## src/rtl/multicycle_cpu.sv

```systemverilog
// multicycle_cpu: multi-cycle MIPS-subset core with one shared memory port.
// Each instruction walks FETCH -> DECODE -> EXEC [-> MEM] [-> WB]; memory may
// stretch FETCH and MEM with wait states through the req/ready handshake.
//
// Ports:
//   clk, rst          rising-edge clock, asynchronous active-high reset
//   mem_req/mem_we    access request / write strobe (sw only)
//   mem_addr          word-aligned byte address (low ADDR_W bits)
//   mem_wdata         store data
//   mem_rdata         read data, sampled when mem_req && mem_ready
//   mem_ready         completes the access on the current edge
//   halted            sticky flag, set by an illegal opcode/funct
//   pc_dbg            current program counter
module multicycle_cpu #(
    parameter logic [31:0] RESET_PC = 32'h0000_3000,
    parameter int          ADDR_W   = 32,
    parameter int          NREG_AW  = 5
) (
    input  logic              clk,
    input  logic              rst,
    output logic              mem_req,
    output logic              mem_we,
    output logic [ADDR_W-1:0] mem_addr,
    output logic [31:0]       mem_wdata,
    input  logic [31:0]       mem_rdata,
    input  logic              mem_ready,
    output logic              halted,
    output logic [31:0]       pc_dbg
);
    localparam int NREG = 1 << NREG_AW;

    typedef enum logic [2:0] {
        S_IDLE, S_FETCH, S_DECODE, S_EXEC, S_MEM, S_WB, S_HALT
    } state_t;

    state_t state, state_nx;

    logic [31:0] pc, ir, a, b, alu_out, mdr;
    logic [31:0] regs [NREG];

    // instruction fields
    logic [5:0]         op, funct;
    logic [4:0]         shamt;
    logic [15:0]        imm;
    logic [25:0]        target;
    logic [NREG_AW-1:0] rs_idx, rt_idx, rd_idx, wb_idx;
    logic [31:0]        simm;

    assign op     = ir[31:26];
    assign funct  = ir[5:0];
    assign shamt  = ir[10:6];
    assign imm    = ir[15:0];
    assign target = ir[25:0];
    assign rs_idx = ir[21 +: NREG_AW];
    assign rt_idx = ir[16 +: NREG_AW];
    assign rd_idx = ir[11 +: NREG_AW];
    assign simm   = {{16{imm[15]}}, imm};

    // instruction class decode
    logic is_r, is_addu, is_subu, is_and, is_or, is_slt, is_sll, is_jr;
    logic is_addiu, is_ori, is_lui, is_lw, is_sw, is_beq, is_j, is_jal;
    logic legal, is_ctrl;

    assign is_r     = (op == 6'h00);
    assign is_addu  = is_r && (funct == 6'h21);
    assign is_subu  = is_r && (funct == 6'h23);
    assign is_and   = is_r && (funct == 6'h24);
    assign is_or    = is_r && (funct == 6'h25);
    assign is_slt   = is_r && (funct == 6'h2A);
    assign is_sll   = is_r && (funct == 6'h00);
    assign is_jr    = is_r && (funct == 6'h08);
    assign is_addiu = (op == 6'h09);
    assign is_ori   = (op == 6'h0D);
    assign is_lui   = (op == 6'h0F);
    assign is_lw    = (op == 6'h23);
    assign is_sw    = (op == 6'h2B);
    assign is_beq   = (op == 6'h04);
    assign is_j     = (op == 6'h02);
    assign is_jal   = (op == 6'h03);

    assign legal = is_addu | is_subu | is_and | is_or | is_slt | is_sll | is_jr |
                   is_addiu | is_ori | is_lui | is_lw | is_sw | is_beq | is_j | is_jal;
    assign is_ctrl = is_beq | is_j | is_jal | is_jr;

    // R-type writes rd, I-type (incl. lw) writes rt
    assign wb_idx = is_r ? rd_idx : rt_idx;

    // shared ALU
    logic [31:0] alu_res;
    always_comb begin
        alu_res = '0;
        if (is_addu)              alu_res = a + b;
        else if (is_subu)         alu_res = a - b;
        else if (is_and)          alu_res = a & b;
        else if (is_or)           alu_res = a | b;
        else if (is_slt)          alu_res = {31'b0, $signed(a) < $signed(b)};
        else if (is_sll)          alu_res = b << shamt;
        else if (is_ori)          alu_res = a | {16'b0, imm};
        else if (is_lui)          alu_res = {imm, 16'b0};
        else if (is_addiu | is_lw | is_sw) alu_res = a + simm;
    end

    // state register
    always_ff @(posedge clk or posedge rst) begin
        if (rst) state <= S_IDLE;
        else     state <= state_nx;
    end

    // next state and memory request; request outputs are pure functions of
    // state and registers, so they hold steady across wait cycles and drop
    // the instant reset forces IDLE
    logic [31:0] req_addr;
    always_comb begin
        state_nx  = state;
        mem_req   = 1'b0;
        mem_we    = 1'b0;
        req_addr  = '0;
        mem_wdata = '0;
        case (state)
            S_IDLE:   state_nx = S_FETCH;
            S_FETCH: begin
                mem_req  = 1'b1;
                req_addr = {pc[31:2], 2'b00};
                if (mem_ready) state_nx = S_DECODE;
            end
            S_DECODE: state_nx = legal ? S_EXEC : S_HALT;
            S_EXEC: begin
                if (is_ctrl)             state_nx = S_FETCH;
                else if (is_lw | is_sw)  state_nx = S_MEM;
                else                     state_nx = S_WB;
            end
            S_MEM: begin
                mem_req   = 1'b1;
                mem_we    = is_sw;
                req_addr  = {alu_out[31:2], 2'b00};
                mem_wdata = b;
                if (mem_ready) state_nx = is_sw ? S_FETCH : S_WB;
            end
            S_WB:     state_nx = S_FETCH;
            S_HALT:   state_nx = S_HALT;
            default:  state_nx = S_IDLE;
        endcase
    end

    assign mem_addr = req_addr[ADDR_W-1:0];
    assign halted   = (state == S_HALT);
    assign pc_dbg   = pc;

    // datapath registers
    always_ff @(posedge clk or posedge rst) begin
        if (rst) begin
            pc      <= RESET_PC;
            ir      <= '0;
            a       <= '0;
            b       <= '0;
            alu_out <= '0;
            mdr     <= '0;
        end else begin
            case (state)
                S_FETCH: if (mem_ready) begin
                    ir <= mem_rdata;
                    pc <= pc + 32'd4;
                end
                S_DECODE: begin
                    a <= (rs_idx == '0) ? 32'd0 : regs[rs_idx];
                    b <= (rt_idx == '0) ? 32'd0 : regs[rt_idx];
                end
                S_EXEC: begin
                    alu_out <= alu_res;
                    // pc already points past this instruction
                    if (is_beq && (a == b)) pc <= pc + (simm << 2);
                    if (is_j | is_jal)      pc <= {pc[31:28], target, 2'b00};
                    if (is_jr)              pc <= a;
                end
                S_MEM: if (mem_ready && !is_sw) mdr <= mem_rdata;
                default: ;
            endcase
        end
    end

    // register file; entry 0 is never written so it always reads 0
    always_ff @(posedge clk or posedge rst) begin
        if (rst) begin
            for (int i = 0; i < NREG; i++) regs[i] <= '0;
        end else begin
            if (state == S_EXEC && is_jal)
                regs[NREG-1] <= pc;
            if (state == S_WB && wb_idx != '0)
                regs[wb_idx] <= is_lw ? mdr : alu_out;
        end
    end

endmodule

```

## config.mk

```make
export PLATFORM = ihp-sg13g2
export DESIGN_NAME = multicycle_cpu
export DESIGN_NICKNAME = d
export VERILOG_FILES = /design/src/rtl/multicycle_cpu.sv
export SDC_FILE = /design/constraint.sdc
export NUM_CORES = 2
export LEC_CHECK = 0
export BUFFER_PORTS_ARGS = -buffer_cell sg13g2_buf_2
export CELL_PAD_IN_SITES_DETAIL_PLACEMENT = 1
export CELL_PAD_IN_SITES_GLOBAL_PLACEMENT = 1
export CORE_ASPECT_RATIO = 0.75
export CORE_UTILIZATION = 45
export DETAILED_ROUTE_END_ITERATION = 8
export GPL_TIMING_DRIVEN = 0
export PLACE_DENSITY = 0.75
export SYNTH_ARGS = -nofsm -noshare
export SYNTH_HDL_FRONTEND = slang
export SYNTH_SLANG_ARGS = --single-unit
```

## constraint.sdc

```tcl
create_clock -name clk -period 25.4 [get_ports clk]
set_clock_uncertainty 0.15 [all_clocks]
set_input_delay 6.35 -clock clk [delete_from_list [all_inputs] [get_ports clk]]
set_output_delay 6.35 -clock clk [all_outputs]
set_load 0.01 [all_outputs]
```

## ihp-sg13g2_excerpts/config.mk

```make
# Excerpt of ihp-sg13g2/config.mk
# The design's config.mk overrides what is set with ?=.
export DONT_USE_CELLS += \
sg13g2_lgcp_1 \
sg13g2_sighold \
sg13g2_slgcp_1 \
sg13g2_dfrbp_2
export IO_PLACER_V ?= Metal2
export IO_PLACER_H ?= Metal3
export CORE_MARGIN ?= 17.5
export PLACE_DENSITY ?= 0.65
export MIN_ROUTING_LAYER    ?= Metal2
export MAX_ROUTING_LAYER    ?= Metal5
```

## ihp-sg13g2_excerpts/tech.lef

```lef
# Excerpt of ihp-sg13g2/lef/sg13g2_tech.lef
LAYER Metal2
  TYPE ROUTING ;
  DIRECTION VERTICAL ;
  PITCH 0.48 ;
  WIDTH 0.20 ;
END Metal2
LAYER Metal3
  TYPE ROUTING ;
  DIRECTION HORIZONTAL ;
  PITCH 0.42 ;
  WIDTH 0.20 ;
END Metal3
LAYER Metal4
  TYPE ROUTING ;
  DIRECTION VERTICAL ;
  PITCH 0.48 ;
  WIDTH 0.20 ;
END Metal4
LAYER Metal5
  TYPE ROUTING ;
  DIRECTION HORIZONTAL ;
  PITCH 0.42 ;
  WIDTH 0.20 ;
END Metal5
# Excerpt of ihp-sg13g2/lef/sg13g2_stdcell.lef
SITE CoreSite
  CLASS CORE ;
  SIZE 0.48 BY 3.78 ;
END CoreSite
```

## ihp-sg13g2_excerpts/setRC.tcl

```tcl
# Excerpt of ihp-sg13g2/setRC.tcl
# kohm/um and pF/um, for estimates until the routed wires are extracted.
set_layer_rc -layer Metal2 -resistance 2.53519E-03 -capacitance 1.69121E-04
set_layer_rc -layer Metal3 -resistance 1.54329E-03 -capacitance 1.82832E-04
set_layer_rc -layer Metal4 -resistance 6.31424E-04 -capacitance 1.66454E-04
set_layer_rc -layer Metal5 -resistance 6.84051E-04 -capacitance 8.57431E-05
set_wire_rc -signal -resistance 2.07259E-03 -capacitance 1.73072E-04
set_wire_rc -clock -resistance 2.48603E-03 -capacitance 1.44812E-04
```

## ihp-sg13g2_excerpts/cells.lib

```liberty
/* Excerpt of the cell library that the flow read, with its values unchanged. It holds, for a
   selection of cell families, the type with the most instances after synthesis. Some cells of the
   worst setup path after synthesis are included. Delay tables are given for some arcs of that path.
   Other cells, attributes and tables are omitted. */
/* ihp-sg13g2/lib/sg13g2_stdcell_typ_1p20V_25C.lib */
library (sg13g2_stdcell_typ_1p20V_25C) {
  delay_model : table_lookup;
  capacitive_load_unit (1,pf);
  leakage_power_unit : "1pW";
  time_unit : "1ns";
  voltage_unit : "1V";
  input_threshold_pct_fall : 50;
  input_threshold_pct_rise : 50;
  nom_temperature : 25;
  nom_voltage : 1.2;
  output_threshold_pct_fall : 50;
  output_threshold_pct_rise : 50;
  slew_lower_threshold_pct_fall : 20;
  slew_lower_threshold_pct_rise : 20;
  slew_upper_threshold_pct_fall : 80;
  slew_upper_threshold_pct_rise : 80;
  operating_conditions (sg13g2_stdcell_typ_1p20V_25C) {
    process : 1;
    temperature : 25;
    voltage : 1.2;
  }
  lu_table_template (TIMING_DELAY_7x7ds1) {
    variable_1 : input_net_transition;
    variable_2 : total_output_net_capacitance;
  }
  cell (sg13g2_a21oi_1) {
    area : 9.072;
    cell_leakage_power : 114.477;
    pin (Y) {
      direction : "output";
      function : "!((A1*A2)+B1)";
      max_capacitance : 0.3;
    }
    pin (A1) {
      direction : "input";
      capacitance : 0.00301392;
    }
    pin (A2) {
      direction : "input";
      capacitance : 0.00304949;
    }
    pin (B1) {
      direction : "input";
      capacitance : 0.00287829;
    }
  }
  cell (sg13g2_and3_1) {
    area : 12.7008;
    pin (X) {
      direction : "output";
      function : "(A*B*C)";
      max_capacitance : 0.3;
      timing () {
        related_pin : "B";
        timing_sense : positive_unate;
        timing_type : combinational;
        cell_rise (TIMING_DELAY_7x7ds1) {
          index_1 ("0.0186, 0.0966, 0.174, 0.3294, 0.6408, 1.263, 2.5074");
          index_2 ("0.001, 0.0234, 0.039, 0.0648, 0.108, 0.18, 0.3");
          values ( \
            "0.0991048, 0.174572, 0.218677, 0.290269, 0.409874, 0.608918, 0.940411", \
            "0.129781, 0.205969, 0.250111, 0.321909, 0.441341, 0.640349, 0.971786", \
            "0.152556, 0.230409, 0.27465, 0.346648, 0.466386, 0.665333, 0.997062", \
            "0.186527, 0.267492, 0.311633, 0.383739, 0.503387, 0.701837, 1.03332", \
            "0.234867, 0.322889, 0.367178, 0.438386, 0.558913, 0.758174, 1.09012", \
            "0.300565, 0.402416, 0.448567, 0.520572, 0.640538, 0.838875, 1.17102", \
            "0.391261, 0.51569, 0.567002, 0.641074, 0.761564, 0.960369, 1.2917" \
          );
        }
      }
    }
    pin (A) {
      direction : "input";
      capacitance : 0.00253572;
    }
    pin (B) {
      direction : "input";
      capacitance : 0.00251441;
    }
    pin (C) {
      direction : "input";
      capacitance : 0.00252248;
    }
  }
  cell (sg13g2_buf_1) {
    area : 7.2576;
    cell_leakage_power : 110.317;
    pin (X) {
      direction : "output";
      function : "A";
      max_capacitance : 0.3;
    }
    pin (A) {
      direction : "input";
      capacitance : 0.00226339;
    }
  }
  cell (sg13g2_dfrbpq_1) {
    area : 48.9888;
    cell_leakage_power : 510.516;
    pin (Q) {
      direction : "output";
      function : "IQ";
      max_capacitance : 0.3;
      timing () {
        related_pin : "CLK";
        timing_sense : non_unate;
        timing_type : rising_edge;
        cell_rise (TIMING_DELAY_7x7ds1) {
          index_1 ("0.0186, 0.0966, 0.174, 0.3294, 0.6408, 1.263, 2.5074");
          index_2 ("0.001, 0.0234, 0.039, 0.0648, 0.108, 0.18, 0.3");
          values ( \
            "0.156312, 0.221556, 0.264872, 0.336742, 0.456284, 0.655461, 0.98727", \
            "0.193883, 0.259702, 0.303134, 0.374646, 0.494267, 0.693571, 1.02603", \
            "0.219552, 0.28525, 0.328671, 0.400172, 0.519756, 0.718981, 1.05283", \
            "0.258003, 0.323679, 0.367198, 0.438686, 0.558207, 0.75734, 1.0894", \
            "0.313349, 0.378983, 0.422406, 0.494019, 0.613563, 0.812697, 1.14462", \
            "0.389671, 0.455303, 0.498808, 0.570266, 0.689911, 0.889149, 1.22102", \
            "0.492522, 0.55849, 0.601935, 0.673454, 0.793027, 0.992345, 1.32417" \
          );
        }
      }
    }
    pin (CLK) {
      direction : "input";
      capacitance : 0.00276968;
    }
    pin (D) {
      direction : "input";
      capacitance : 0.00141962;
    }
    pin (RESET_B) {
      direction : "input";
      capacitance : 0.00508666;
    }
    ff (IQ,IQN) {
      clear : "RESET_B'";
      clocked_on : "CLK";
      next_state : "D";
    }
  }
  cell (sg13g2_nor2_1) {
    area : 7.2576;
    cell_leakage_power : 82.9235;
    pin (Y) {
      direction : "output";
      function : "!(A+B)";
      max_capacitance : 0.3;
    }
    pin (A) {
      direction : "input";
      capacitance : 0.00304068;
    }
    pin (B) {
      direction : "input";
      capacitance : 0.00291906;
    }
  }
  cell (sg13g2_nor2b_1) {
    area : 9.072;
    pin (Y) {
      direction : "output";
      function : "!(A+!B_N)";
      max_capacitance : 0.3;
      timing () {
        related_pin : "B_N";
        timing_sense : positive_unate;
        timing_type : combinational;
        cell_rise (TIMING_DELAY_7x7ds1) {
          index_1 ("0.0186, 0.0966, 0.174, 0.3294, 0.6408, 1.263, 2.5074");
          index_2 ("0.001, 0.0234, 0.039, 0.0648, 0.108, 0.18, 0.3");
          values ( \
            "0.0718906, 0.203199, 0.292994, 0.441362, 0.689935, 1.10338, 1.79305", \
            "0.105429, 0.236985, 0.327056, 0.475574, 0.724119, 1.13847, 1.82787", \
            "0.126989, 0.258726, 0.348764, 0.49739, 0.746092, 1.15988, 1.85035", \
            "0.15766, 0.290193, 0.380441, 0.529099, 0.777586, 1.19165, 1.88131", \
            "0.199678, 0.335331, 0.425212, 0.574097, 0.822785, 1.23694, 1.92687", \
            "0.257633, 0.399417, 0.489182, 0.638048, 0.887326, 1.3009, 1.99071", \
            "0.33249, 0.488753, 0.578974, 0.728364, 0.977157, 1.39116, 2.08124" \
          );
        }
      }
    }
    pin (A) {
      direction : "input";
      capacitance : 0.00292348;
    }
    pin (B_N) {
      direction : "input";
      capacitance : 0.00226593;
    }
  }
  cell (sg13g2_o21ai_1) {
    area : 9.072;
    cell_leakage_power : 126.64;
    pin (Y) {
      direction : "output";
      function : "!((A1+A2)*B1)";
      max_capacitance : 0.3;
    }
    pin (A1) {
      direction : "input";
      capacitance : 0.00337155;
    }
    pin (A2) {
      direction : "input";
      capacitance : 0.0033406;
    }
    pin (B1) {
      direction : "input";
      capacitance : 0.00320963;
    }
  }
}
```

# Use of the excerpt's cells after synthesis
[synth_cell_usage] lib_cell="dfrbpq_1" n=1187 total_area_um2=58149.7
[synth_cell_usage] lib_cell="a21oi_1" n=853 total_area_um2=7738.4
[synth_cell_usage] lib_cell="nor2_1" n=853 total_area_um2=6190.7
[synth_cell_usage] lib_cell="buf_1" n=689 total_area_um2=5000.5
[synth_cell_usage] lib_cell="o21ai_1" n=596 total_area_um2=5406.9
[synth_cell_usage] lib_cell="nor2b_1" n=37 total_area_um2=335.7
[synth_cell_usage] lib_cell="and3_1" n=27 total_area_um2=342.9
[synth_cell_usage] lib_cell="types not in the excerpt (33)" n=3039 total_area_um2=47597.0
[synth_cell_usage] lib_cell="total" n=7281 total_area_um2=130761.9

# Cell delays on the worst setup path before layout
# Ideal clock, no wire load.
[synth_launch] path_type="reg2out" launch_clock_arrival_ns=0.0000
[synth_path_arcs] lib_cell="dfrbpq_1" pins="CLK->Q" edges="rise->rise" input_slew_ns=0.0000 output_load_pF=0.0023 cell_delay_ns=0.1511
[synth_path_arcs] lib_cell="buf_1" pins="A->X" edges="rise->rise" input_slew_ns=0.0221 output_load_pF=0.0221 cell_delay_ns=0.1130
[synth_path_arcs] lib_cell="nor2b_1" pins="B_N->Y" edges="rise->rise" input_slew_ns=0.0984 output_load_pF=0.0054 cell_delay_ns=0.1317
[synth_path_arcs] lib_cell="nor2b_1" pins="B_N->Y" edges="rise->rise" input_slew_ns=0.0760 output_load_pF=0.0023 cell_delay_ns=0.1042
[synth_path_arcs] lib_cell="buf_1" pins="A->X" edges="rise->rise" input_slew_ns=0.0464 output_load_pF=0.0077 cell_delay_ns=0.0812
[synth_path_arcs] lib_cell="buf_1" pins="A->X" edges="rise->rise" input_slew_ns=0.0422 output_load_pF=0.0271 cell_delay_ns=0.1360
[synth_path_arcs] lib_cell="buf_1" pins="A->X" edges="rise->rise" input_slew_ns=0.1188 output_load_pF=0.0291 cell_delay_ns=0.1714
[synth_path_arcs] lib_cell="and3_1" pins="B->X" edges="rise->rise" input_slew_ns=0.1271 output_load_pF=0.0100 cell_delay_ns=0.1696
[synth_capture] arrival_ns=1.0582 required_ns=18.9000 slack_ns=17.8418

==> out/summary.md <==
Outcome
* finished, violations left — status
* fanout limit — violations in the final reports

Power
* 44.8% — share of power burned in combinational logic
* 67.6 nW/um^2 — power density over the cells
* 6.50 mW — Pint
* 35.0% — Switching Fraction
* 8970 nW — reported leakage power
* 1.66 mV — Worst VDD drop
* 36.8% — share of total power in sequential cells
* 10.0 mW — post-layout total power
* 3.51 mW — switching pwr
* 18.5% — Clock power frac

Final layout
* 7.47% — fraction of layout instances using a drive strength above 1
* 13.2% — layout overhead on the synthesized area
* 18508 — filler cell count
* 148000 um^2 — post-route cell area
* 8547 — layout net count
* 8523 — Final Non-Filler Cells
* 51.2% — Post-Route Utilization

Synthesis
* dfrbpq_1, mux4_1, a21oi_1, nor2_1, o21ai_1 — most area-consuming cells after synthesis
* 40 — number of distinct standard cells referenced by the synthesized netlist
* 44.5% — Synth top area share
* dfrbpq_1 — area leader, netlist
* 7281 — post-synthesis instance total
* 1187 — Synth Register Bits
* dfrbpq_1 — predominant post-synthesis flop cell
* 44.5% — register area share after synthesis
* 1 — Yosys warning total
* dfrbpq_1 — top-count cell post-synth
* 131000 um^2 — Cell Area, Synth
* dfrbpq_1, a21oi_1, nor2_1, buf_1, o21ai_1 — Synth top cells by count
* 18.0 um^2 — synthesized area per cell

Clock network
* built — clock tree from TritonCTS
* 4 — maximum clock path buffer count
* 0 — quantity of hold-fixing buffers added after cts
* 0.03 ns — clk slew on worst S/H paths
* 1187 — Sink Count
* 0 — Post-CTS Resized
* 0 — post-CTS setup buffer count
* 198 — number of buffers created by CTS
* buf_16 — root cell of the clock tree
* 5 — H-tree levels
* 0.45 ns — later-pin clock latency in the skew report

Global routing
* 666000 um — wire length of the first global-routing pass
* 17 — largest net degree at the start of global routing
* 1 — number of antenna violations at the first check in global routing
* 67501 — number of global-route vias before repair
* 0 — remaining global-route overflow
* 18.7% — GR Util All Layers

Floorplan
* 134 — number of ports placed on the die boundary
* 289000 um^2 — area of the core region
* 0 — Tap Count
* 45.2% — Starting Density
* 502 um — Vert. Die Dim
* 123 — Std-Cell Rows
* 330000 um^2 — die area
* 657 um — Horiz. Die Dim

Critical path
* flop — crit start category
* 2.86 ns — Arrival @ worst endpoint
* 18.90 ns — required time of the worst setup path
* ir[21] — startpoint of the most critical register-to-register path
* reg -> out — type of the worst setup path
* output port — critical path endpoint category
* state[1] — first element of the critical path
* 8 — critical-path maximum fanout

Drt
* 7 — Pre-antenna DRT Iters
* 0 — DRC viols
* 69244 — total via count in the routed design
* 494000 um — routed wire length
* 8.12 — number of vias per cell
* 6589 — number of design-rule violations left by the first detailed-router iteration
* 58.0 um — routed length per placed instance
* 0 — remaining antenna violation count

Place
* 138000 um^2 — Placed Instance Area
* 408000 um — half-perimeter wire length after detailed placement
* 130 — number of buffers inserted by port buffering
* 16.47 ns — Place WS
* 0.578 — weighted congestion at the end of routability-driven global placement
* 8309 — total instance count after detailed placement

Timing
* false — setup repair after global routing missed its margin
* 9.36 ns — final critical-path required period
* 0.815 ns — slew at the pin with the worst max-slew slack
* 0 ns — final setup TNS
* 16.04 ns — final critical-path setup slack
* 1 — pins over their fanout limit
* 107 MHz — fmax
* 0 — final number of hold-violating endpoints
* 67.5% — relative max-transition margin
* 36.9% — final worst path period share
* 0 — number of max-slew violations in the final report
* 0.150 ns — minimum hold slack
* 0 — final setup violation count

Job
* 0 — Max-cap violations

Worst hold path
* regs[622] — Worst Hold Launch
* reg -> reg — HP Class

[cells by family (layout without fill, tap and decap cells)]
group / after synthesis / in the layout / synth area share, %
compound gates: 1868 / 1868 / 13.9
flops: 1187 / 1187 / 44.5
simple gates: 1948 / 1948 / 11.9
mux: 840 / 840 / 20.4
other cells: 1 / 3 / 0.00555
buf+inv: 1289 / 2529 / 7.54
xor+xnor: 148 / 148 / 1.64
[registers in the layout (all words and copies together) (netlist names)]
name and flops:
ir 32, state 3, pc_dbg 32, b 32, alu_out 32, mdr 32
a 32, regs 992
[power by group through the flow]
stage / clock, mW / combinational (mW) / sequential (mW)
3_5_place_dp: 0 / 4.30 / 3.67
3_3_place_gp: 0 / 3.99 / 3.78
5_1_grt: 1.89 / 4.63 / 3.71
4_1_cts: 1.82 / 4.34 / 3.66
2_1_floorplan: 0 / 2.75 / 3.65
6_report: 1.85 / 4.48 / 3.68
[worst paths after layout]
kind / endpoint / slack (ns) / depth (start not counted)
max in group asynchronous: regs[818] / 17.18 / 8
max reg2reg: a[11] / 21.28 / 12
max: mem_addr[28] / 16.04 / 12
min in group asynchronous: pc_dbg[10] / 6.41 / 3
min: regs[622] / 0.15 / 2
min reg2reg: regs[622] / 0.15 / 2
[cell usage in the layout (no fill, tap or decap), drive strengths merged, types with 37 or more instances in the layout]
cell type and n:
nand2b 56, nor2b 39, xnor2 105, nand3 87
xor2 43, nor2 855, mux4 576, and2 89
or2 38, buf 2210, nand4 37, a21o 55
nor3 104, a21oi 854, a221oi 120, a22oi 243
o21ai 596, mux2 264, inv 319, nand2 545
dfrbpq 1187
[routing by layer]
layer / wire (um) / vias up / track usage, %
Metal1: - / 29931 / -
Metal4: 49600 / 260 / 3.43
Metal5: 5490 / - / 0.503
Metal3: 230000 / 4386 / 31.5
Metal2: 209000 / 34667 / 40.2
[critical path: stages, from the launching register on]
cell,delay [ns]
dfrbpq_1,0.16
buf_1,0.08
buf_1,0.14
nor2b_1,0.13
nor2b_1,0.12
buf_1,0.11
buf_1,0.11
buf_1,0.39
buf_1,0.25
buf_1,0.37
a22oi_1,0.36
inv_1,0.08
buf_2,0.10
[cell type report]
cell class	instances	area, um^2	area share [%]
Antenna cell	1	5.44	0.00368
Sequential cell	1187	58100	39.3
Timing Repair Buffer	1030	7710	5.21
Buffer	970	8110	5.48
Multi-Input combinational cell	4804	62800	42.4
Inverter	319	1750	1.18
Tie cell	2	14.5	0.00981
Clock buffer	210	9530	6.44
(Power assumes the default switching activity.)
